## config.mk

```make
export PLATFORM = asap7
export DESIGN_NAME = watch_time_ctrl
export DESIGN_NICKNAME = d
export VERILOG_FILES = /design/src/rtl/watch_time_ctrl.sv
export SDC_FILE = /design/constraint.sdc
export NUM_CORES = 1
export LEC_CHECK = 0
export BUFFER_PORTS_ARGS = -buffer_cell BUFx4_ASAP7_75t_R
export CELL_PAD_IN_SITES_DETAIL_PLACEMENT = 0
export CELL_PAD_IN_SITES_GLOBAL_PLACEMENT = 2
export CORE_MARGIN = 0.75
export CORE_UTILIZATION = 44
export CORNER = TC
export DETAILED_ROUTE_END_ITERATION = 12
export GPL_ROUTABILITY_DRIVEN = 0
export PLACE_DENSITY_LB_ADDON = 0.05
export SLEW_MARGIN = 20
export SYNTH_ARGS = -nofsm -noshare
export SYNTH_HDL_FRONTEND = slang
export SYNTH_SLANG_ARGS = --single-unit
```

## constraint.sdc

```tcl
# times in ps, capacitances in fF
create_clock -name sys_clk -period 430 [get_ports sys_clk]
set_input_delay 21.5 -clock sys_clk [delete_from_list [all_inputs] [get_ports sys_clk]]
set_output_delay 21.5 -clock sys_clk [all_outputs]
set_load 2 [all_outputs]
```

## src/rtl/watch_time_ctrl.sv

```systemverilog
// Debounced two-key mm:ss timekeeper with RUN/SET_MIN/SET_SEC editing and a blink enable mask.
// Key edge to state/digit update is DEB_CYCLES+4 cycles; all outputs registered, no backpressure.
module watch_time_ctrl #(
    parameter int TICK_CYCLES  = 50_000_000,
    parameter int DEB_CYCLES   = 1_000_000,
    parameter int BLINK_CYCLES = 12_500_000
) (
    input  logic       sys_clk,
    input  logic       sys_rst_n,
    input  logic       key_mode_n,
    input  logic       key_inc_n,
    output logic [3:0] sec_l,
    output logic [3:0] sec_h,
    output logic [3:0] min_l,
    output logic [3:0] min_h,
    output logic [3:0] digit_en,
    output logic [1:0] set_mode,
    output logic       tick_1s,
    output logic       min_pulse
);
    localparam int TW = $clog2(TICK_CYCLES + 1);
    localparam int DW = $clog2(DEB_CYCLES + 1);
    localparam int BW = $clog2(BLINK_CYCLES + 1);
    localparam logic [TW-1:0] TICK_LAST  = TW'(TICK_CYCLES - 1);
    localparam logic [DW-1:0] DEB_LAST   = DW'(DEB_CYCLES - 1);
    localparam logic [BW-1:0] BLINK_LAST = BW'(BLINK_CYCLES - 1);

    typedef enum logic [1:0] {
        ST_RUN     = 2'd0,
        ST_SET_MIN = 2'd1,
        ST_SET_SEC = 2'd2
    } state_t;

    // Index 0 = mode key, index 1 = increment key.
    logic [1:0]    sync1_q, sync2_q, deb_q, deb_prev_q, press_q;
    logic [DW-1:0] deb_cnt_q [2];

    always_ff @(posedge sys_clk or negedge sys_rst_n) begin
        if (!sys_rst_n) begin
            sync1_q    <= 2'b11;
            sync2_q    <= 2'b11;
            deb_q      <= 2'b11;
            deb_prev_q <= 2'b11;
            press_q    <= 2'b00;
            deb_cnt_q[0] <= '0;
            deb_cnt_q[1] <= '0;
        end else begin
            sync1_q    <= {key_inc_n, key_mode_n};
            sync2_q    <= sync1_q;
            deb_prev_q <= deb_q;
            press_q    <= deb_prev_q & ~deb_q;
            for (int k = 0; k < 2; k++) begin
                if (sync2_q[k] == deb_q[k]) begin
                    deb_cnt_q[k] <= '0;
                end else if (deb_cnt_q[k] == DEB_LAST) begin
                    deb_q[k]     <= sync2_q[k];
                    deb_cnt_q[k] <= '0;
                end else begin
                    deb_cnt_q[k] <= deb_cnt_q[k] + DW'(1);
                end
            end
        end
    end

    // Returns {wrap, hi, lo} for a 00..59 BCD pair.
    function automatic logic [8:0] bcd_inc(input logic [3:0] hi, input logic [3:0] lo);
        if (lo == 4'd9) begin
            if (hi == 4'd5) return {1'b1, 4'd0, 4'd0};
            return {1'b0, hi + 4'd1, 4'd0};
        end
        return {1'b0, hi, lo + 4'd1};
    endfunction

    state_t        state_q, state_d;
    logic [TW-1:0] tick_cnt_q, tick_cnt_d;
    logic [BW-1:0] blink_cnt_q, blink_cnt_d;
    logic          phase_q, phase_d;
    logic [3:0]    sec_l_q, sec_l_d, sec_h_q, sec_h_d, min_l_q, min_l_d, min_h_q, min_h_d;
    logic [3:0]    digit_en_q, digit_en_d;
    logic          tick_q, tick_d, minp_q, minp_d;
    logic          mode_p, inc_p;
    logic [8:0]    sec_inc, min_inc;

    always_comb begin
        mode_p  = press_q[0];
        inc_p   = press_q[1] & ~press_q[0];
        sec_inc = bcd_inc(sec_h_q, sec_l_q);
        min_inc = bcd_inc(min_h_q, min_l_q);

        state_d = state_q;
        if (mode_p) begin
            case (state_q)
                ST_RUN:     state_d = ST_SET_MIN;
                ST_SET_MIN: state_d = ST_SET_SEC;
                default:    state_d = ST_RUN;
            endcase
        end

        // A mode press leaving RUN swallows a coincident tick.
        tick_d     = (state_q == ST_RUN) && !mode_p && (tick_cnt_q == TICK_LAST);
        tick_cnt_d = ((state_q == ST_RUN) && !mode_p && !tick_d) ? tick_cnt_q + TW'(1) : '0;

        sec_l_d = sec_l_q;
        sec_h_d = sec_h_q;
        min_l_d = min_l_q;
        min_h_d = min_h_q;
        minp_d  = 1'b0;
        if (tick_d) begin
            {sec_h_d, sec_l_d} = sec_inc[7:0];
            if (sec_inc[8]) begin
                {min_h_d, min_l_d} = min_inc[7:0];
                minp_d             = 1'b1;
            end
        end else if (inc_p && state_q == ST_SET_MIN) begin
            {min_h_d, min_l_d} = min_inc[7:0];
        end else if (inc_p && state_q == ST_SET_SEC) begin
            {sec_h_d, sec_l_d} = sec_inc[7:0];
        end

        if (state_d != state_q || state_q == ST_RUN) begin
            blink_cnt_d = '0;
            phase_d     = 1'b1;
        end else if (blink_cnt_q == BLINK_LAST) begin
            blink_cnt_d = '0;
            phase_d     = ~phase_q;
        end else begin
            blink_cnt_d = blink_cnt_q + BW'(1);
            phase_d     = phase_q;
        end

        case (state_d)
            ST_SET_MIN: digit_en_d = {phase_d, phase_d, 2'b11};
            ST_SET_SEC: digit_en_d = {2'b11, phase_d, phase_d};
            default:    digit_en_d = 4'b1111;
        endcase
    end

    always_ff @(posedge sys_clk or negedge sys_rst_n) begin
        if (!sys_rst_n) begin
            state_q     <= ST_RUN;
            tick_cnt_q  <= '0;
            blink_cnt_q <= '0;
            phase_q     <= 1'b1;
            sec_l_q     <= 4'd0;
            sec_h_q     <= 4'd0;
            min_l_q     <= 4'd0;
            min_h_q     <= 4'd0;
            digit_en_q  <= 4'b1111;
            tick_q      <= 1'b0;
            minp_q      <= 1'b0;
        end else begin
            state_q     <= state_d;
            tick_cnt_q  <= tick_cnt_d;
            blink_cnt_q <= blink_cnt_d;
            phase_q     <= phase_d;
            sec_l_q     <= sec_l_d;
            sec_h_q     <= sec_h_d;
            min_l_q     <= min_l_d;
            min_h_q     <= min_h_d;
            digit_en_q  <= digit_en_d;
            tick_q      <= tick_d;
            minp_q      <= minp_d;
        end
    end

    assign sec_l     = sec_l_q;
    assign sec_h     = sec_h_q;
    assign min_l     = min_l_q;
    assign min_h     = min_h_q;
    assign digit_en  = digit_en_q;
    assign set_mode  = state_q;
    assign tick_1s   = tick_q;
    assign min_pulse = minp_q;
endmodule

```

## asap7_excerpts/config.mk

```make
# Some lines of asap7/config.mk
# A value set with ?= is a default, which the design's own settings replace.
export DONT_USE_CELLS          = *x1p*_ASAP7* *xp*_ASAP7*
export DONT_USE_CELLS          += SDF* ICG*
export PLACE_DENSITY ?= 0.60
export MIN_ROUTING_LAYER       ?= M2
export MIN_CLK_ROUTING_LAYER   ?= M4
export MAX_ROUTING_LAYER       ?= M7
```

## asap7_excerpts/tech.lef

```lef
# Some lines of asap7/lef/asap7_tech_1x_201209.lef
LAYER M1
  TYPE ROUTING ;
  DIRECTION VERTICAL ;
  PITCH 0.036 ;
  WIDTH 0.018 ;
END M1
LAYER M2
  TYPE ROUTING ;
  DIRECTION HORIZONTAL ;
  WIDTH 0.018 ;
  PITCH 0.045 0.036 ;
END M2
LAYER M3
  TYPE ROUTING ;
  DIRECTION VERTICAL ;
  PITCH 0.036 ;
  WIDTH 0.018 ;
END M3
LAYER M4
  TYPE ROUTING ;
  DIRECTION HORIZONTAL ;
  PITCH 0.048 ;
  WIDTH 0.024 ;
END M4
LAYER M5
  TYPE ROUTING ;
  DIRECTION VERTICAL ;
  PITCH 0.048 ;
  WIDTH 0.024 ;
END M5
LAYER M6
  TYPE ROUTING ;
  DIRECTION HORIZONTAL ;
  PITCH 0.064 ;
  WIDTH 0.032 ;
END M6
LAYER M7
  TYPE ROUTING ;
  DIRECTION VERTICAL ;
  PITCH 0.064 ;
  WIDTH 0.032 ;
  TYPE ROUTING ;
  DIRECTION VERTICAL ;
END M7
# Some lines of asap7/lef/asap7sc7p5t_28_R_1x_220121a.lef
SITE asap7sc7p5t
  CLASS CORE ;
  SIZE 0.054 BY 0.270 ;
END asap7sc7p5t
```

## asap7_excerpts/setRC.tcl

```tcl
# Some lines of asap7/setRC.tcl
# kohm/um and fF/um, for estimates until the routed wires are extracted.
set_layer_rc -layer M2 -resistance 4.62311E-02 -capacitance 1.84542E-01
set_layer_rc -layer M3 -resistance 3.63251E-02 -capacitance 1.53955E-01
set_layer_rc -layer M4 -resistance 2.03083E-02 -capacitance 1.89434E-01
set_layer_rc -layer M5 -resistance 1.93005E-02 -capacitance 1.71593E-01
set_layer_rc -layer M6 -resistance 1.18619E-02 -capacitance 1.76146E-01
set_layer_rc -layer M7 -resistance 1.25311E-02 -capacitance 1.47030E-01
set_wire_rc -signal -resistance 3.23151E-02 -capacitance 1.73323E-01
set_wire_rc -clock -resistance 5.13971E-02 -capacitance 1.44549E-01
```

## asap7_excerpts/cells.lib

```liberty
/* An excerpt, not the whole library; the values are those that the flow read. Cells: for some kinds
   of gate, the type with the most total area after synthesis of the first run. Some cells of the
   worst setup path after layout of the first run are included. Delay tables are given for some arcs
   of that path, cut to the rows and columns near its slews and loads. Of an arc's conditions, only
   those that set its delay on the path are kept. The other tables are samples, cut to their first
   index points. All files have the units and conditions of the first. Everything else is left out.
   */
/* asap7/lib/NLDM/asap7sc7p5t_OA_RVT_TT_nldm_211120.lib.gz */
library (asap7sc7p5t_OA_RVT_TT_nldm_211120) {
  delay_model : table_lookup;
  capacitive_load_unit (1,ff);
  leakage_power_unit : "1pW";
  time_unit : "1ps";
  voltage_unit : "1V";
  input_threshold_pct_fall : 50;
  input_threshold_pct_rise : 50;
  nom_temperature : 25;
  nom_voltage : 0.7;
  output_threshold_pct_fall : 50;
  output_threshold_pct_rise : 50;
  slew_lower_threshold_pct_fall : 10;
  slew_lower_threshold_pct_rise : 10;
  slew_upper_threshold_pct_fall : 90;
  slew_upper_threshold_pct_rise : 90;
  operating_conditions (PVT_0P7V_25C) {
    process : 1;
    temperature : 25;
    voltage : 0.7;
  }
  cell (OAI21x1_ASAP7_75t_R) {
    area : 0.11664;
    leakage_power () {
      value : 140.085;
    }
    pin (Y) {
      direction : output;
      function : "(!A1 * !A2) + (!B)";
      max_capacitance : 46.08;
    }
    pin (A1) {
      direction : input;
      capacitance : 1.1124;
      rise_capacitance : 1.1124;
      fall_capacitance : 1.09705;
    }
    pin (A2) {
      direction : input;
      capacitance : 0.952497;
      rise_capacitance : 0.952497;
      fall_capacitance : 0.952422;
    }
    pin (B) {
      direction : input;
      capacitance : 1.25069;
      rise_capacitance : 1.24855;
      fall_capacitance : 1.25069;
    }
  }
}
/* asap7/lib/NLDM/asap7sc7p5t_SEQ_RVT_TT_nldm_220123.lib */
library (asap7sc7p5t_SEQ_RVT_TT_nldm_220123) {
  lu_table_template (delay_template_7x7) {
    variable_1 : input_net_transition;
    variable_2 : total_output_net_capacitance;
  }
  power_lut_template (passive_power_template_7x1) {
    variable_1 : input_transition_time;
  }
  cell (DFFASRHQNx1_ASAP7_75t_R) {
    area : 0.37908;
    leakage_power () {
      value : 288.555;
    }
    pin (QN) {
      direction : output;
      function : "IQN";
      max_capacitance : 46.08;
      timing () {
        related_pin : "CLK";
        timing_sense : non_unate;
        timing_type : rising_edge;
        cell_fall (delay_template_7x7) {
          index_1 ("10, 20");
          index_2 ("1.44, 2.88, 5.76, 11.52");
          values ( \
            "59.8579, 68.9454, 82.3745, 103.994", \
            "63.2169, 72.3062, 85.7377, 107.359" \
          );
        }
      }
    }
    pin (CLK) {
      direction : input;
      capacitance : 0.462899;
      rise_capacitance : 0.462899;
      fall_capacitance : 0.461096;
      internal_power () {
        when : "(!D * !RESETN * !SETN * !QN)";
        rise_power (passive_power_template_7x1) {
          index_1 ("5, 10, 20");
          values ( \
            "0.267014, 0.264108, 0.259228" \
          );
        }
      }
    }
    pin (D) {
      direction : input;
      capacitance : 0.561679;
      rise_capacitance : 0.561679;
      fall_capacitance : 0.558755;
    }
    pin (RESETN) {
      direction : input;
      capacitance : 0.73979;
      rise_capacitance : 0.73979;
      fall_capacitance : 0.737324;
    }
    pin (SETN) {
      direction : input;
      capacitance : 1.07945;
      rise_capacitance : 1.07724;
      fall_capacitance : 1.07945;
    }
    ff (IQN,IQNN) {
      clear : "!SETN";
      clocked_on : "CLK";
      next_state : "!D";
      preset : "!RESETN";
    }
  }
}
/* asap7/lib/NLDM/asap7sc7p5t_SIMPLE_RVT_TT_nldm_211120.lib.gz */
library (asap7sc7p5t_SIMPLE_RVT_TT_nldm_211120) {
  lu_table_template (delay_template_7x7_x1) {
    variable_1 : input_net_transition;
    variable_2 : total_output_net_capacitance;
  }
  cell (AND2x2_ASAP7_75t_R) {
    area : 0.08748;
    pin (Y) {
      direction : output;
      function : "(A * B)";
      max_capacitance : 92.16;
      timing () {
        related_pin : "B";
        timing_sense : positive_unate;
        timing_type : combinational;
        cell_rise (delay_template_7x7_x1) {
          index_1 ("5, 10, 20");
          index_2 ("1.44, 2.88, 5.76");
          values ( \
            "19.3874, 22.9997, 29.2926", \
            "21.042, 24.6474, 30.9179", \
            "24.0901, 27.6689, 33.958" \
          );
        }
      }
    }
    pin (A) {
      direction : input;
      capacitance : 0.483326;
      rise_capacitance : 0.483326;
      fall_capacitance : 0.470103;
    }
    pin (B) {
      direction : input;
      capacitance : 0.526322;
      rise_capacitance : 0.526025;
      fall_capacitance : 0.526322;
    }
  }
  cell (AND3x1_ASAP7_75t_R) {
    area : 0.08748;
    leakage_power () {
      value : 100.76;
    }
    pin (Y) {
      direction : output;
      function : "(A * B * C)";
      max_capacitance : 46.08;
    }
    pin (A) {
      direction : input;
      capacitance : 0.589755;
      rise_capacitance : 0.589102;
      fall_capacitance : 0.589755;
    }
    pin (B) {
      direction : input;
      capacitance : 0.553015;
      rise_capacitance : 0.553015;
      fall_capacitance : 0.541101;
    }
    pin (C) {
      direction : input;
      capacitance : 0.55229;
      rise_capacitance : 0.55229;
      fall_capacitance : 0.539277;
    }
  }
  cell (NAND2x1_ASAP7_75t_R) {
    area : 0.08748;
    leakage_power () {
      value : 91.2355;
    }
    pin (Y) {
      direction : output;
      function : "(!A) + (!B)";
      max_capacitance : 46.08;
    }
    pin (A) {
      direction : input;
      capacitance : 0.990183;
      rise_capacitance : 0.990183;
      fall_capacitance : 0.953971;
    }
    pin (B) {
      direction : input;
      capacitance : 0.990331;
      rise_capacitance : 0.988843;
      fall_capacitance : 0.990331;
    }
  }
  cell (OR2x2_ASAP7_75t_R) {
    area : 0.08748;
    pin (Y) {
      direction : output;
      function : "(A) + (B)";
      max_capacitance : 92.16;
      timing () {
        related_pin : "B";
        timing_sense : positive_unate;
        timing_type : combinational;
        cell_fall (delay_template_7x7_x1) {
          index_1 ("40, 80");
          index_2 ("1.44, 2.88, 5.76");
          values ( \
            "33.2661, 36.7419, 42.4701", \
            "41.655, 45.286, 51.1951" \
          );
        }
      }
    }
    pin (A) {
      direction : input;
      capacitance : 0.506717;
      rise_capacitance : 0.495458;
      fall_capacitance : 0.506717;
    }
    pin (B) {
      direction : input;
      capacitance : 0.520764;
      rise_capacitance : 0.520764;
      fall_capacitance : 0.519559;
    }
  }
  cell (OR3x1_ASAP7_75t_R) {
    area : 0.08748;
    leakage_power () {
      value : 98.7865;
    }
    pin (Y) {
      direction : output;
      function : "(A) + (B) + (C)";
      max_capacitance : 46.08;
    }
    pin (A) {
      direction : input;
      capacitance : 0.591509;
      rise_capacitance : 0.591509;
      fall_capacitance : 0.589412;
    }
    pin (B) {
      direction : input;
      capacitance : 0.553062;
      rise_capacitance : 0.541743;
      fall_capacitance : 0.553062;
    }
    pin (C) {
      direction : input;
      capacitance : 0.553348;
      rise_capacitance : 0.540973;
      fall_capacitance : 0.553348;
    }
  }
  cell (OR5x1_ASAP7_75t_R) {
    area : 0.11664;
    pin (Y) {
      direction : output;
      function : "(A) + (B) + (C) + (D) + (E)";
      max_capacitance : 46.08;
      timing () {
        related_pin : "C";
        timing_sense : positive_unate;
        timing_type : combinational;
        cell_fall (delay_template_7x7_x1) {
          index_1 ("20, 40, 80");
          index_2 ("2.88, 5.76");
          values ( \
            "57.9767, 69.8347", \
            "61.8386, 73.7033", \
            "68.5777, 80.5696" \
          );
        }
      }
      timing () {
        related_pin : "E";
        timing_sense : positive_unate;
        timing_type : combinational;
        cell_fall (delay_template_7x7_x1) {
          index_1 ("20, 40, 80");
          index_2 ("2.88, 5.76");
          values ( \
            "60.2208, 72.0801", \
            "63.4548, 75.3126", \
            "68.4875, 80.4544" \
          );
        }
      }
    }
    pin (A) {
      direction : input;
      capacitance : 0.516661;
      rise_capacitance : 0.516661;
      fall_capacitance : 0.515297;
    }
    pin (B) {
      direction : input;
      capacitance : 0.469667;
      rise_capacitance : 0.458156;
      fall_capacitance : 0.469667;
    }
    pin (C) {
      direction : input;
      capacitance : 0.468006;
      rise_capacitance : 0.456165;
      fall_capacitance : 0.468006;
    }
    pin (D) {
      direction : input;
      capacitance : 0.468636;
      rise_capacitance : 0.457041;
      fall_capacitance : 0.468636;
    }
    pin (E) {
      direction : input;
      capacitance : 0.505944;
      rise_capacitance : 0.493509;
      fall_capacitance : 0.505944;
    }
  }
  cell (XOR2x2_ASAP7_75t_R) {
    area : 0.16038;
    pin (Y) {
      direction : output;
      function : "(A * !B) + (!A * B)";
      max_capacitance : 92.16;
      timing () {
        related_pin : "B";
        timing_sense : negative_unate;
        timing_type : combinational;
        when : "A";
        cell_rise (delay_template_7x7_x1) {
          index_1 ("5, 10, 20, 40");
          index_2 ("1.44, 2.88");
          values ( \
            "32.5345, 36.3248", \
            "34.2749, 38.0655", \
            "37.7394, 41.5295", \
            "43.6157, 47.4716" \
          );
        }
      }
    }
    pin (A) {
      direction : input;
      capacitance : 0.920837;
      rise_capacitance : 0.839147;
      fall_capacitance : 0.920837;
    }
    pin (B) {
      direction : input;
      capacitance : 0.972031;
      rise_capacitance : 0.972031;
      fall_capacitance : 0.964337;
    }
  }
}
```

After elaboration in Yosys (flattened, before gate mapping)
Index checks and enable logic that the tools add are counted.
{"block": "totals", "in_bits": 4, "regBits": 125}
{"block": "op_classes", "n_mux": 40, "bitwise_logic": 7, "addsub": 8, "reduce_logical": 15, "eq_ne": 17}
{"op": "$mux 20", "count": 4}
{"op": "$mux 24", "count": 2}
{"op": "$mux 4", "count": 12}
{"op": "$add 20x1->20 const B", "count": 2}
{"op": "$eq 20x20->1 const B", "count": 2}
{"op": "$mux 9", "count": 4}
{"op": "$mux 8", "count": 4}
{"op": "$add 26x1->26 const B", "count": 1}
{"op": "$eq 26x26->1 const B", "count": 1}
{"op": "$mux 26", "count": 1}
{"op": "$add 24x1->24 const B", "count": 1}
{"op": "$eq 24x24->1 const B", "count": 1}
{"op": "$add 4x1->4 const B", "count": 4}
{"op": "$mux 1", "count": 10}
{"op": "$eq 4x3->1 const B", "count": 2}
{"op": "$eq 4x4->1 const B", "count": 2}
{"op": "$pmux 4 s2", "count": 1}
{"op": "$reduce_and 2->1", "count": 4}
{"op": "$logic_and 1x1->1", "count": 5}
{"op": "$eq 2x1->1 const B", "count": 2}
{"op": "$eq 2x2->1 const B", "count": 2}
{"op": "$not 1->1", "count": 4}
{"op": "$pmux 2 s2", "count": 1}
{"op": "$reduce_bool 2->1", "count": 2}
{"op": "other kinds (11)", "count": 13}

Depth between registers and ports, before layout
Gate-level depths: netlist of the first run.
{"block": "logic_depth", "depth_word": 9, "ltp_mapped": 8}

Worst setup path after synthesis of the first run
OpenSTA, ideal clock, no wires.
{"block": "synth_timing", "path_type": "register to register", "startpoint": "register tick_cnt_q[1]", "endpoint": "register tick_cnt_q[23]", "setup_ps": 28.0, "slack_ps": 34.3, "t_arrival_ps": 367.7, "path_stages_with_launch": 9, "path_buffers": 2, "path_cell_list": "DFFASRHQNx1 OR5x1 BUFx3 OR5x1 OR5x1 BUFx6f OR3x1 OR3x1 AOI211x1"}
{"block": "synth_between", "elab_chain_cells": 5}
{"element": "start, declared", "line_no": "75", "source": "logic [TW-1:0] tick_cnt_q, tick_cnt_d;"}
{"element": "start signal, assigned", "line_no": "153", "source": "tick_cnt_q <= tick_cnt_d;"}
{"element": "parallel branches: the longest is 4 deep, another holds $add 26x1->26"}
{"element": "$mux 26 (*)", "line_no": "101", "source": "tick_cnt_d = ((state_q == ST_RUN) && !mode_p && !tick_d) ? tick_cnt_q + TW'(1) : '0;"}
{"element": "via tick_cnt_d[23]", "line_no": "75"}
Mark *: on every way through the listed nets, which the timed path passes.
A chain may end at the register's enable or synchronous reset.

Final worst setup path of the first run
{"block": "layout_timing", "startpoint": "register deb_cnt_q[0] (netlist name)", "endpoint": "register deb_cnt_q[17] (netlist name)"}
{"block": "layout_between", "elab_chain_cells": 3}
{"element": "start, declared", "line_no": "36", "source": "logic [DW-1:0] deb_cnt_q [2];"}
{"element": "start signal, assigned by index", "line_no": "59", "source": "deb_cnt_q[k] <= deb_cnt_q[k] + DW'(1);"}
{"element": "$add 20x1->20 / $eq 20x20->1 (equally long branches)", "line_no": "59, 55"}
{"element": "$mux 20 (*)", "line_no": "55", "source": "end else if (deb_cnt_q[k] == DEB_LAST) begin"}
{"element": "$mux 20 (*)", "line_no": "53", "source": "if (sync2_q[k] == deb_q[k]) begin"}
Every way passes the cells marked *; elsewhere a longest branch is shown, timed or not.

The excerpt's cells in the synthesized netlist of the first run
{"cell": "DFFASRHQNx1", "count": 123, "area_um2": 46.627}
{"cell": "AND3x1", "count": 77, "area_um2": 6.736}
{"cell": "NAND2x1", "count": 58, "area_um2": 5.074}
{"cell": "OR3x1", "count": 43, "area_um2": 3.762}
{"cell": "OAI21x1", "count": 26, "area_um2": 3.033}
{"cell": "OR2x2", "count": 27, "area_um2": 2.362}
{"cell": "XOR2x2", "count": 14, "area_um2": 2.245}
{"cell": "AND2x2", "count": 21, "area_um2": 1.837}
{"cell": "OR5x1", "count": 9, "area_um2": 1.050}
{"cell": "other types (20)", "count": 166, "area_um2": 14.784}
{"cell": "total", "count": 564, "area_um2": 87.509}

Cell delays on the worst setup path of the routed design of the first run
Loads are pin plus wire capacitance. Wire resistance can move a delay away from a plain table lookup.
{"block": "layout_path_start", "path_type": "register to register", "launch_clock_arrival_ps": 83.7}
{"cell": "DFFASRHQNx1", "arc": "CLK->QN", "edge_in_out": "rise->fall", "input_wire_delay_ps": 0.0, "in_slew_ps": 15.3, "fanout": 5, "load_cap_fF": 3.94, "cell_delay_ps": 75.5, "out_arrival_ps": 159.2}
{"cell": "OR5x1", "arc": "E->Y", "edge_in_out": "fall->fall", "input_wire_delay_ps": 0.3, "in_slew_ps": 46.6, "fanout": 5, "load_cap_fF": 3.39, "cell_delay_ps": 66.2, "out_arrival_ps": 225.7}
{"cell": "OR5x1", "arc": "C->Y", "edge_in_out": "fall->fall", "input_wire_delay_ps": 0.4, "in_slew_ps": 36.1, "fanout": 5, "load_cap_fF": 3.52, "cell_delay_ps": 63.6, "out_arrival_ps": 289.6}
{"cell": "OR5x1", "arc": "E->Y", "edge_in_out": "fall->fall", "input_wire_delay_ps": 0.3, "in_slew_ps": 37.1, "fanout": 6, "load_cap_fF": 4.69, "cell_delay_ps": 70.2, "out_arrival_ps": 360.1}
{"cell": "OR2x2", "arc": "B->Y", "edge_in_out": "fall->fall", "input_wire_delay_ps": 0.5, "in_slew_ps": 46.1, "fanout": 3, "load_cap_fF": 2.68, "cell_delay_ps": 37.5, "out_arrival_ps": 398.1}
{"cell": "XOR2x2", "arc": "B->Y", "edge_in_out": "fall->rise", "input_wire_delay_ps": 0.1, "in_slew_ps": 16.3, "fanout": 1, "load_cap_fF": 0.58, "cell_delay_ps": 34.2, "out_arrival_ps": 432.5}
{"cell": "AND2x2", "arc": "B->Y", "edge_in_out": "rise->rise", "input_wire_delay_ps": 0.0, "in_slew_ps": 9.4, "fanout": 1, "load_cap_fF": 0.63, "cell_delay_ps": 18.8, "out_arrival_ps": 451.3}
{"block": "layout_capture", "t_arrival_ps": 451.4, "t_required_ps": 492.6, "slack_ps": 41.2}

==> results of run 1 <==
[layout make-up]
cell class              count  area [um^2]  area share [%]
repair buffers             45         4.30            4.12
tie cells                 123         5.38            5.16
well taps                 104         3.03            2.91
inverters                  53         2.32            2.22
multi-input cells         373         37.4            35.9
clock buffers              24         4.58            4.39
clock inverters             8        0.656           0.629
flip-flops and latches    123         46.6            44.7
[per-layer routing]
| metal | track usage [%] | part of all wire (%) |
|---|---|---|
| M5 | 1.62 | 1.0 |
| M3 | 14.4 | 48 |
| M4 | 2.25 | 6.0 |
| M6 | 0 | 0 |
| M7 | 0 | 0 |
| M2 | 19.4 | 45 |
[sequential cells by signal (all words and copies together), names as in the netlist, 4 cells and up]
register,cells
min_l,4
min_h,4
sec_h,4
deb_cnt_q,40
tick_cnt_q,26
sec_l,4
blink_cnt_q,24
[critical path, stage by stage (launching register included)]
cell and delay (ps):
DFFASRHQNx1 76, OR5x1 66, OR5x1 64, OR5x1 70, OR2x2 37, XOR2x2 34
AND2x2 19
[power by group]
group / leakage, nW / switching [W] / internal (W) / total [W]
Combinational: 52.0 / 0.0000179 / 0.00000581 / 0.0000238
Sequential: 17.9 / 0.00000205 / 0.000195 / 0.000197
Clock: 7.48 / 0.000141 / 0.000225 / 0.000366
Total: 77.4 / 0.000161 / 0.000425 / 0.000586
[worst max-delay path by stage]
stage / startpoint / to / slack [ps] / depth (start not counted)
after floorplan: tick_cnt_q[1]$_DFF_PN0_ / tick_cnt_q[23]$_DFF_PN0_ / 34 / 8
after global placement: deb_cnt_q[0]$_DFF_PN0_ / deb_cnt_q[17]$_DFF_PN0_ / 52 / 6
after detailed placement: deb_cnt_q[0]$_DFF_PN0_ / deb_cnt_q[17]$_DFF_PN0_ / 49 / 6
after CTS: deb_cnt_q[0]$_DFF_PN0_ / deb_cnt_q[17]$_DFF_PN0_ / 42 / 6
after global routing: deb_cnt_q[0]$_DFF_PN0_ / deb_cnt_q[17]$_DFF_PN0_ / 32 / 6
final: deb_cnt_q[0]$_DFF_PN0_ / deb_cnt_q[17]$_DFF_PN0_ / 41 / 6
[kinds of logic after synthesis]
kind of cell | share of synthesized area, %
AND/OR/NAND/NOR | 29.6
flip-flops | 53.3
buffers and inverters | 3.92
XOR/XNOR | 4.95
AO/OA/AOI/OAI | 8.25
other | 0.0500
[stage by stage]
stage,setup slack [ps],area (um^2),utilization [%],instances
after floorplan,34.3,92.8,-,686
after global placement,51.8,98.0,49.5,808
after detailed placement,48.7,98.0,49.5,808
after CTS,41.8,104,52.7,853
after global routing,32.4,104,52.7,853
final,41.2,104,52.7,853
[synth_stat cells]
| library cell | n | share of area (%) |
|---|---|---|
| AND2x2 | 21 | 2.1 |
| AND3x1 | 77 | 7.7 |
| AND4x1 | 16 | 1.9 |
| AND5x1 | 1 | 0.13 |
| AO21x1 | 6 | 0.60 |
| AO221x1 | 3 | 0.50 |
| AOI211x1 | 2 | 0.40 |
| AOI21x1 | 4 | 0.53 |
| BUFx2 | 12 | 1.0 |
| BUFx3 | 1 | 0.10 |
| BUFx6f | 1 | 0.17 |
| DFFASRHQNx1 | 123 | 53 |
| INVx1 | 53 | 2.6 |
| NAND2x1 | 58 | 5.8 |
| NAND3x1 | 3 | 0.55 |
| NOR2x1 | 10 | 1.0 |
| OA211x2 | 9 | 1.2 |
| OA21x2 | 9 | 1.0 |
| OA22x2 | 1 | 0.17 |
| OA33x2 | 1 | 0.17 |
| OAI21x1 | 26 | 3.5 |
| OAI22x1 | 1 | 0.17 |
| OR2x2 | 27 | 2.7 |
| OR3x1 | 43 | 4.3 |
| OR4x1 | 19 | 2.2 |
| OR5x1 | 9 | 1.2 |
| TIEHIx1 | 1 | 0.050 |
| XNOR2x2 | 13 | 2.4 |
| XOR2x2 | 14 | 2.6 |
==> run_results.csv, run 1 <==
group,metric,value,unit
outcome,outcome,"completed",
synthesis,synth_cell_type_count,29,
floorplanning,die-height,15.6,um
sta,slew_violations,0,
cells_and_area,drive_above_1_share,23.0,%
routing,final_antenna_net_count,0,
routing,drtIter0Drc,131,
synthesis,syn-cell-area,87.5,um^2
sta,whs,9.34,ps
synthesis,ys_seq_elements,123,
setup_path,rrSetupSlack,41,ps
routing,post_drt_wl_per_cell,1.72,um
power_and_ir_drop,total_power,0.000586,W
routing,num_vias,5621,
setup_path,cp_data_required_time,493,ps
global_route,grtUsageTotal,7.60,%
sta,tns,0,ps
setup_path,crit_arrival,451,ps
power_and_ir_drop,ir_worst_vdd,0.00275,V
sta,setup_viol,0,
setup_path,cp_max_fo,6,
floorplanning,coreArea,198,um^2
global_route,grt_pass1_vias,5253,
sta,max_slew_margin,66.3,%
power_and_ir_drop,power.density,5620,mW/mm^2
cts,cts_inserted_buffers,17,
cts,numClockSinks,123,
sta,final-hold-violation-count,0,
cts,clock-root-buffer,"BUFx4",
cells_and_area,synthToLayoutAreaGrowth,19.2,%
placed_design,hpwl,991,um
routing,via_per_inst,6.59,
cts,postCtsSetupBuffers,0,
setup_path,crit_type,"register to register",
synthesis,synth.yosys.seq_area_share,53.3,%
cells_and_area,fin_nets,740,
cells_and_area,n_fill_cell,1051,
floorplanning,die_w,15.6,um
sta,worst_slew_pin_slew,108,ps
setup_path,r2r_start,"deb_cnt_q[0]$_DFF_PN0_",
global_route,overflow,0,
sta,finalCritPeriodShare,90.4,%
routing,wl_m4,88,um
floorplanning,io_pins,28,
floorplanning,fp.dieArea,243,um^2
routing,routed_wl,1460,um
synthesis,ys_warn_count,1,
min_path,hp-class,"primary input to asynchronous set/reset pin",
cts,cts_tree,"done",
global_route,grt_pass1_wl,2450,um
synthesis,syn_avg_cell_area,0.155,um^2
setup_path,critPathLaunchType,"register",
cts,ctsHoldBuffers,13,
cells_and_area,final_cell_mix,"DFFASRHQNx1, TIEHIx1, AND3x1, NAND2x1, INVx1",
placed_design,io_buffers,27,
cts,clk_pin_slew,15,ps
job,maxCapViolations,0,
synthesis,synth_cells,564,
floorplanning,start_util,44.2,%
cells_and_area,diodes,0,
routing,drt-pass1-iter-count,3,
cts,clock_latency,84,ps
sta,fin_crit,389,ps
sta,fin_skew,5.78,ps
sta,fmax,2570,MHz
cts,cts_max_level,4,
global_route,grt_max_degree,61,
floorplanning,rows,52,
power_and_ir_drop,leakage,77.4,nW
sta,rsz0062_at_grt,"false",
setup_path,timing.rr.end,"deb_cnt_q[17]$_DFF_PN0_",
setup_path,timing.critical_path.to_type,"register",
routing,wl_m2,662,um
setup_path,r2r_cells,6,
routing,drc,0,
cts,clockBufferDepth,2,
routing,wl_m3,698,um
(Power assumes the default switching activity.)
==> inputs of run 2 (changes only) <==
--- a/config.mk
+++ b/config.mk
@@ -5,13 +5,13 @@
 export SDC_FILE = /design/constraint.sdc
 export NUM_CORES = 1
 export LEC_CHECK = 0
-export BUFFER_PORTS_ARGS = -buffer_cell BUFx4_ASAP7_75t_R
 export CELL_PAD_IN_SITES_DETAIL_PLACEMENT = 0
 export CELL_PAD_IN_SITES_GLOBAL_PLACEMENT = 2
 export CORE_MARGIN = 0.75
-export CORE_UTILIZATION = 44
+export CORE_UTILIZATION = 45
 export CORNER = TC
 export DETAILED_ROUTE_END_ITERATION = 12
+export DONT_BUFFER_PORTS = 1
 export GPL_ROUTABILITY_DRIVEN = 0
 export PLACE_DENSITY_LB_ADDON = 0.05
 export SLEW_MARGIN = 20
==> run 2 against run 1 <==
Worst hold slack improved by 1.3 ps. Sequential share of layout area up 1.1 points. Combinational power is 2% lower. Cell area down 2.5%. Non-clock buffer count fell by 25. Critical endpoint unchanged.
==> run_results.csv, run 2 (synthesis gave the netlist of run 1 again) <==
group,metric,value,unit
routing,drc,0,
floorplanning,coreArea,192,um^2
cells_and_area,final_cell_mix,"DFFASRHQNx1, TIEHIx1, AND3x1, NAND2x1, INVx1",
floorplanning,die-height,15.4,um
setup_path,critPathLaunchType,"register",
routing,post_drt_wl_per_cell,1.75,um
setup_path,timing.rr.end,"deb_cnt_q[17]$_DFF_PN0_",
sta,tns,0,ps
min_path,whs_endpoint,"sync1_q[1]$_DFF_PN1_",
sta,whs,10.7,ps
cts,cts_max_level,4,
routing,final_antenna_net_count,0,
setup_path,r2r_start,"deb_cnt_q[0]$_DFF_PN0_",
placed_design,io_buffers,0,
power_and_ir_drop,power_frac_comb,3.9,%
sta,max_slew_margin,44.0,%
power_and_ir_drop,p_sw,0.000161,W
sta,fmax,2580,MHz
sta,rsz0062_at_grt,"false",
global_route,grt_max_degree,113,
setup_path,crit_arrival,449,ps
power_and_ir_drop,internal_power,0.000430,W
routing,wl_m4,83,um
setup_path,crit_type,"register to register",
floorplanning,rows,51,
routing,drtIter0Drc,157,
global_route,grt_pass1_wl,2380,um
setup_path,r2r_cells,6,
floorplanning,start_util,45.6,%
cells_and_area,n_fill_cell,996,
min_path,hp-class,"primary input to register",
sta,final-hold-violation-count,0,
global_route,grt_pass1_vias,5010,
cells_and_area,diodes,0,
sta,fin_skew,5.23,ps
setup_path,rrSetupSlack,43,ps
cts,cts_inserted_buffers,17,
cts,clock_latency,83,ps
min_path,hold_start,"key_inc_n",
global_route,grtUsageTotal,7.59,%
power_and_ir_drop,power.density,5820,mW/mm^2
placed_design,dp_slack,49.0,ps
routing,wl_m3,706,um
floorplanning,die_w,15.4,um
routing,wl_m2,633,um
power_and_ir_drop,swShare,27.3,%
sta,slew_violations,0,
cells_and_area,synthToLayoutAreaGrowth,16.3,%
floorplanning,fp.dieArea,239,um^2
sta,worst_slew_pin_slew,179,ps
routing,routed_wl,1440,um
setup_path,timing.critical_path.to_type,"register",
cts,cts_tree,"done",
cells_and_area,regMostFlops,"deb_cnt_q",
sta,setup_viol,0,
cells_and_area,largest_reg_flops,40,
cts,numClockSinks,123,
power_and_ir_drop,leakage,71.7,nW
routing,via_per_inst,6.72,
global_route,overflow,0,
sta,setup_ws,43.0,ps
sta,finalCritPeriodShare,90.0,%
outcome,outcome,"completed",
cells_and_area,drive_above_1_share,20.3,%
power_and_ir_drop,seqPwrFrac,33.3,%
routing,drt-pass1-iter-count,4,
cts,clock-root-buffer,"BUFx4",
power_and_ir_drop,power_frac_clock,62.8,%
placed_design,hpwl,957,um
setup_path,cp_data_required_time,492,ps
routing,num_vias,5549,
cts,clk_pin_slew,15,ps
power_and_ir_drop,ir_worst_vdd,0.00261,V
job,maxCapViolations,0,
min_path,hold_depth,5,
setup_path,cp_max_fo,6,
cts,clockBufferDepth,2,
cells_and_area,fin_nets,715,
cells_and_area,reg_top3,"deb_cnt_q (40), tick_cnt_q (26), blink_cnt_q (24)",
sta,fin_crit,387,ps
floorplanning,io_pins,28,
==> run 2: changes by cell type in the layout (fill, tap and decap cells not counted), sizes merged <==
| cell | previous run | this run |
|---|---|---|
| BUF | 69 | 45 |
| INV | 61 | 60 |
==> run 2: per-layer routing <==
metal | GRT usage (%) | share of wire (%) | up-vias
M6 | 0 | 0 | 0
M1 | - | - | 2113
M7 | 0 | 0 | -
M2 | 18.6 | 44 | 3235
M5 | 1.99 | 1.2 | 0
M3 | 14.4 | 49 | 182
M4 | 2.37 | 5.8 | 19
==> run 2: what timing repair did <==
action / in CTS / in global routing
hold buffers: 16 / 0
setup buffers: 0 / 0
hold endpoints to repair: 125 / 0
==> run 2: critical path, cell delays in order, from the launching register on <==
cell and delay, ps:
DFFASRHQNx1 75, OR5x1 67, OR5x1 64, OR5x1 70, OR2x2 37, XOR2x2 34, AND2x2 19
==> run 2: layout make-up <==
class	instances	area, um^2	share of cell area, %
sequential	123	46.6	45.8
multi-input combinational	373	37.4	36.8
tie	123	5.38	5.29
clock buffer	25	4.71	4.63
tap	102	2.97	2.92
inverter	53	2.32	2.28
timing repair buffer	20	1.72	1.69
clock inverter	7	0.598	0.588
==> run 2: worst max-delay path by stage <==
stage / depth (start not counted) / slack, ps / endpoint / from
floorplan: 8 / 34 / tick_cnt_q[23]$_DFF_PN0_ / tick_cnt_q[1]$_DFF_PN0_
global placement: 6 / 52 / deb_cnt_q[17]$_DFF_PN0_ / deb_cnt_q[0]$_DFF_PN0_
CTS: 6 / 42 / deb_cnt_q[17]$_DFF_PN0_ / deb_cnt_q[0]$_DFF_PN0_
detailed placement: 6 / 49 / deb_cnt_q[17]$_DFF_PN0_ / deb_cnt_q[0]$_DFF_PN0_
global route: 6 / 33 / deb_cnt_q[17]$_DFF_PN0_ / deb_cnt_q[0]$_DFF_PN0_
finish: 6 / 43 / deb_cnt_q[17]$_DFF_PN0_ / deb_cnt_q[0]$_DFF_PN0_
==> run 2: power by group through the flow <==
stage               Clock (W)  Combinational, W  Sequential [W]
floorplan                   0         0.0000129        0.000201
global placement            0         0.0000133        0.000201
detailed placement          0         0.0000133        0.000201
CTS                  0.000377         0.0000232        0.000197
global route         0.000389         0.0000254        0.000197
finish               0.000371         0.0000233        0.000197
==> run 2: per-stage QoR <==
stage / area [um^2] / power (W) / cells / utilization [%]
6_report: 102 / 0.000592 / 826 / 53.0
5_1_grt: 102 / 0.000611 / 826 / 53.0
4_1_cts: 102 / 0.000597 / 826 / 53.0
3_5_place_dp: 95.1 / 0.000215 / 778 / 49.6
3_3_place_gp: 95.1 / 0.000215 / 778 / 49.6
2_1_floorplan: 92.8 / 0.000214 / 686 / -
==> inputs of run 3 (changes only) <==
--- a/config.mk
+++ b/config.mk
@@ -7,7 +7,6 @@
 export LEC_CHECK = 0
 export CELL_PAD_IN_SITES_DETAIL_PLACEMENT = 0
 export CELL_PAD_IN_SITES_GLOBAL_PLACEMENT = 2
-export CORE_MARGIN = 0.75
 export CORE_UTILIZATION = 45
 export CORNER = TC
 export DETAILED_ROUTE_END_ITERATION = 12
==> run 3 against run 2 <==
Sequential power hardly changed. Largest power group unchanged. Core utilization is 0.24 points higher. Via count is 1.1% higher. Final cell count is 0.12% lower. Sequential share of layout area hardly changed.
==> run_results.csv, run 3 (synthesis gave the netlist of run 1 again) <==
group,metric,value,unit
outcome,outcome,"completed",
cts,postCtsSetupBuffers,0,
cts,clock_latency,83,ps
setup_path,r2r_cells,6,
routing,final_antenna_net_count,0,
cells_and_area,stdcell_count,825,
global_route,grt_max_degree,113,
sta,fmax,2580,MHz
cells_and_area,final_cell_mix,"DFFASRHQNx1, TIEHIx1, AND3x1, NAND2x1, INVx1",
setup_path,cp_max_fo,6,
setup_path,cp_data_required_time,492,ps
routing,num_vias,5611,
min_path,whs_endpoint,"sync1_q[0]$_DFF_PN1_",
cts,cts_tree,"done",
global_route,use_m2,18.5,%
cells_and_area,diodes,0,
cells_and_area,final_cell_area,102,um^2
sta,worst_slew_pin_slew,177,ps
global_route,grt_pass1_wl,2400,um
cts,clock-root-buffer,"BUFx4",
power_and_ir_drop,swShare,26.9,%
floorplanning,start_util,45.8,%
floorplanning,die-height,15.9,um
power_and_ir_drop,ir_worst_vdd,0.00235,V
cts,clk_pin_slew,15,ps
setup_path,timing.rr.end,"deb_cnt_q[17]$_DFF_PN0_",
sta,rsz0062_at_grt,"false",
sta,final-hold-violation-count,0,
routing,drtIter0Drc,170,
cts,clockBufferDepth,2,
sta,slew_violations,0,
cells_and_area,synthToLayoutAreaGrowth,16.3,%
floorplanning,rows,51,
placed_design,place_area,95.0,um^2
cts,numClockSinks,123,
sta,whs,7.56,ps
global_route,grt_pass1_vias,5202,
global_route,grtUsageTotal,7.33,%
placed_design,hpwl,973,um
global_route,grtUsagem4,2.18,%
power_and_ir_drop,power_frac_clock,63.2,%
power_and_ir_drop,p_sw,0.000161,W
global_route,grtUsagem3,13.7,%
min_path,hp-class,"primary input to register",
sta,max_slew_margin,44.6,%
placed_design,dp.cells,777,
routing,via_per_inst,6.80,
floorplanning,fp.dieArea,254,um^2
cells_and_area,drive_above_1_share,20.2,%
routing,drc,0,
floorplanning,die_w,15.9,um
power_and_ir_drop,power_frac_comb,3.9,%
power_and_ir_drop,seqPwrFrac,32.9,%
cts,cts_inserted_buffers,17,
job,maxCapViolations,0,
power_and_ir_drop,total_power,0.000598,W
setup_path,r2r_start,"deb_cnt_q[0]$_DFF_PN0_",
placed_design,io_buffers,0,
setup_path,timing.critical_path.to_type,"register",
routing,post_drt_wl_per_cell,1.76,um
global_route,top_usage_layer,"M2",
setup_path,critPathLaunchType,"register",
setup_path,crit_arrival,449,ps
routing,routed_wl,1450,um
sta,fin_skew,5.31,ps
cells_and_area,reg_top3,"deb_cnt_q (40), tick_cnt_q (26), blink_cnt_q (24)",
min_path,hold_depth,5,
min_path,hold_start,"key_mode_n",
cts,ctsHoldBuffers,16,
cells_and_area,n_fill_cell,994,
setup_path,crit_type,"register to register",
cells_and_area,fin_nets,714,
sta,tns,0,ps
setup_path,rrSetupSlack,43,ps
sta,finalCritPeriodShare,90.0,%
power_and_ir_drop,leakage,71.7,nW
routing,drt-pass1-iter-count,3,
sta,setup_viol,0,
cells_and_area,regMostFlops,"deb_cnt_q",
floorplanning,coreArea,191,um^2
sta,fin_crit,387,ps
cells_and_area,largest_reg_flops,40,
power_and_ir_drop,internal_power,0.000437,W
global_route,overflow,0,
cts,cts_max_level,4,
floorplanning,io_pins,28,
power_and_ir_drop,power.density,5880,mW/mm^2
-- run 3: changes by cell type in the layout (fill, tap and decap cells not counted), sizes merged --
cell  change
BUF       -1
-- run 3: worst max-delay path by stage --
stage | from | endpoint | slack [ps] | cells after the start
floorplan | tick_cnt_q[1]$_DFF_PN0_ | tick_cnt_q[23]$_DFF_PN0_ | 34 | 8
global placement | deb_cnt_q[0]$_DFF_PN0_ | deb_cnt_q[17]$_DFF_PN0_ | 52 | 6
detailed placement | blink_cnt_q[0]$_DFF_PN0_ | blink_cnt_q[20]$_DFF_PN0_ | 48 | 6
CTS | deb_cnt_q[0]$_DFF_PN0_ | deb_cnt_q[17]$_DFF_PN0_ | 42 | 6
global route | deb_cnt_q[0]$_DFF_PN0_ | deb_cnt_q[17]$_DFF_PN0_ | 33 | 6
finish | deb_cnt_q[0]$_DFF_PN0_ | deb_cnt_q[17]$_DFF_PN0_ | 43 | 6
-- run 3: area by class of cell --
class	count	area, um^2	share of cell area (%)
inverters	53	2.32	2.28
flip-flops and latches	123	46.6	45.8
tie cells	123	5.38	5.28
clock inverters	7	0.598	0.587
repair buffers	19	1.63	1.60
well taps	102	2.97	2.92
clock buffers	25	4.86	4.77
multi-input cells	373	37.4	36.8
-- run 3: critical path, stage by stage, from the launching register on --
cell and delay [ps]:
DFFASRHQNx1 74, OR5x1 66, OR5x1 64, OR5x1 70, OR2x2 37, XOR2x2 34, AND2x2 19
-- run 3: stage by stage --
step / util [%] / setup WS [ps]
floorplan: - / 34.3
global placement: 49.7 / 51.7
detailed placement: 49.7 / 47.6
CTS: 53.3 / 42.3
global route: 53.3 / 33.0
finish: 53.3 / 42.9
-- run 3: power by group through the flow --
| stage | combinational [W] | clock [W] | sequential (W) |
|---|---|---|---|
| after floorplan | 0.0000129 | 0 | 0.000201 |
| after global placement | 0.0000132 | 0 | 0.000201 |
| after detailed placement | 0.0000133 | 0 | 0.000201 |
| after CTS | 0.0000232 | 0.000384 | 0.000197 |
| after global routing | 0.0000254 | 0.000394 | 0.000197 |
| final | 0.0000232 | 0.000378 | 0.000197 |
-- run 3: layer usage --
layer	wire (um)	vias up
M7	0	-
M1	-	2111
M3	706	240
M5	19	0
M2	627	3241
M6	0	0
M4	99	19
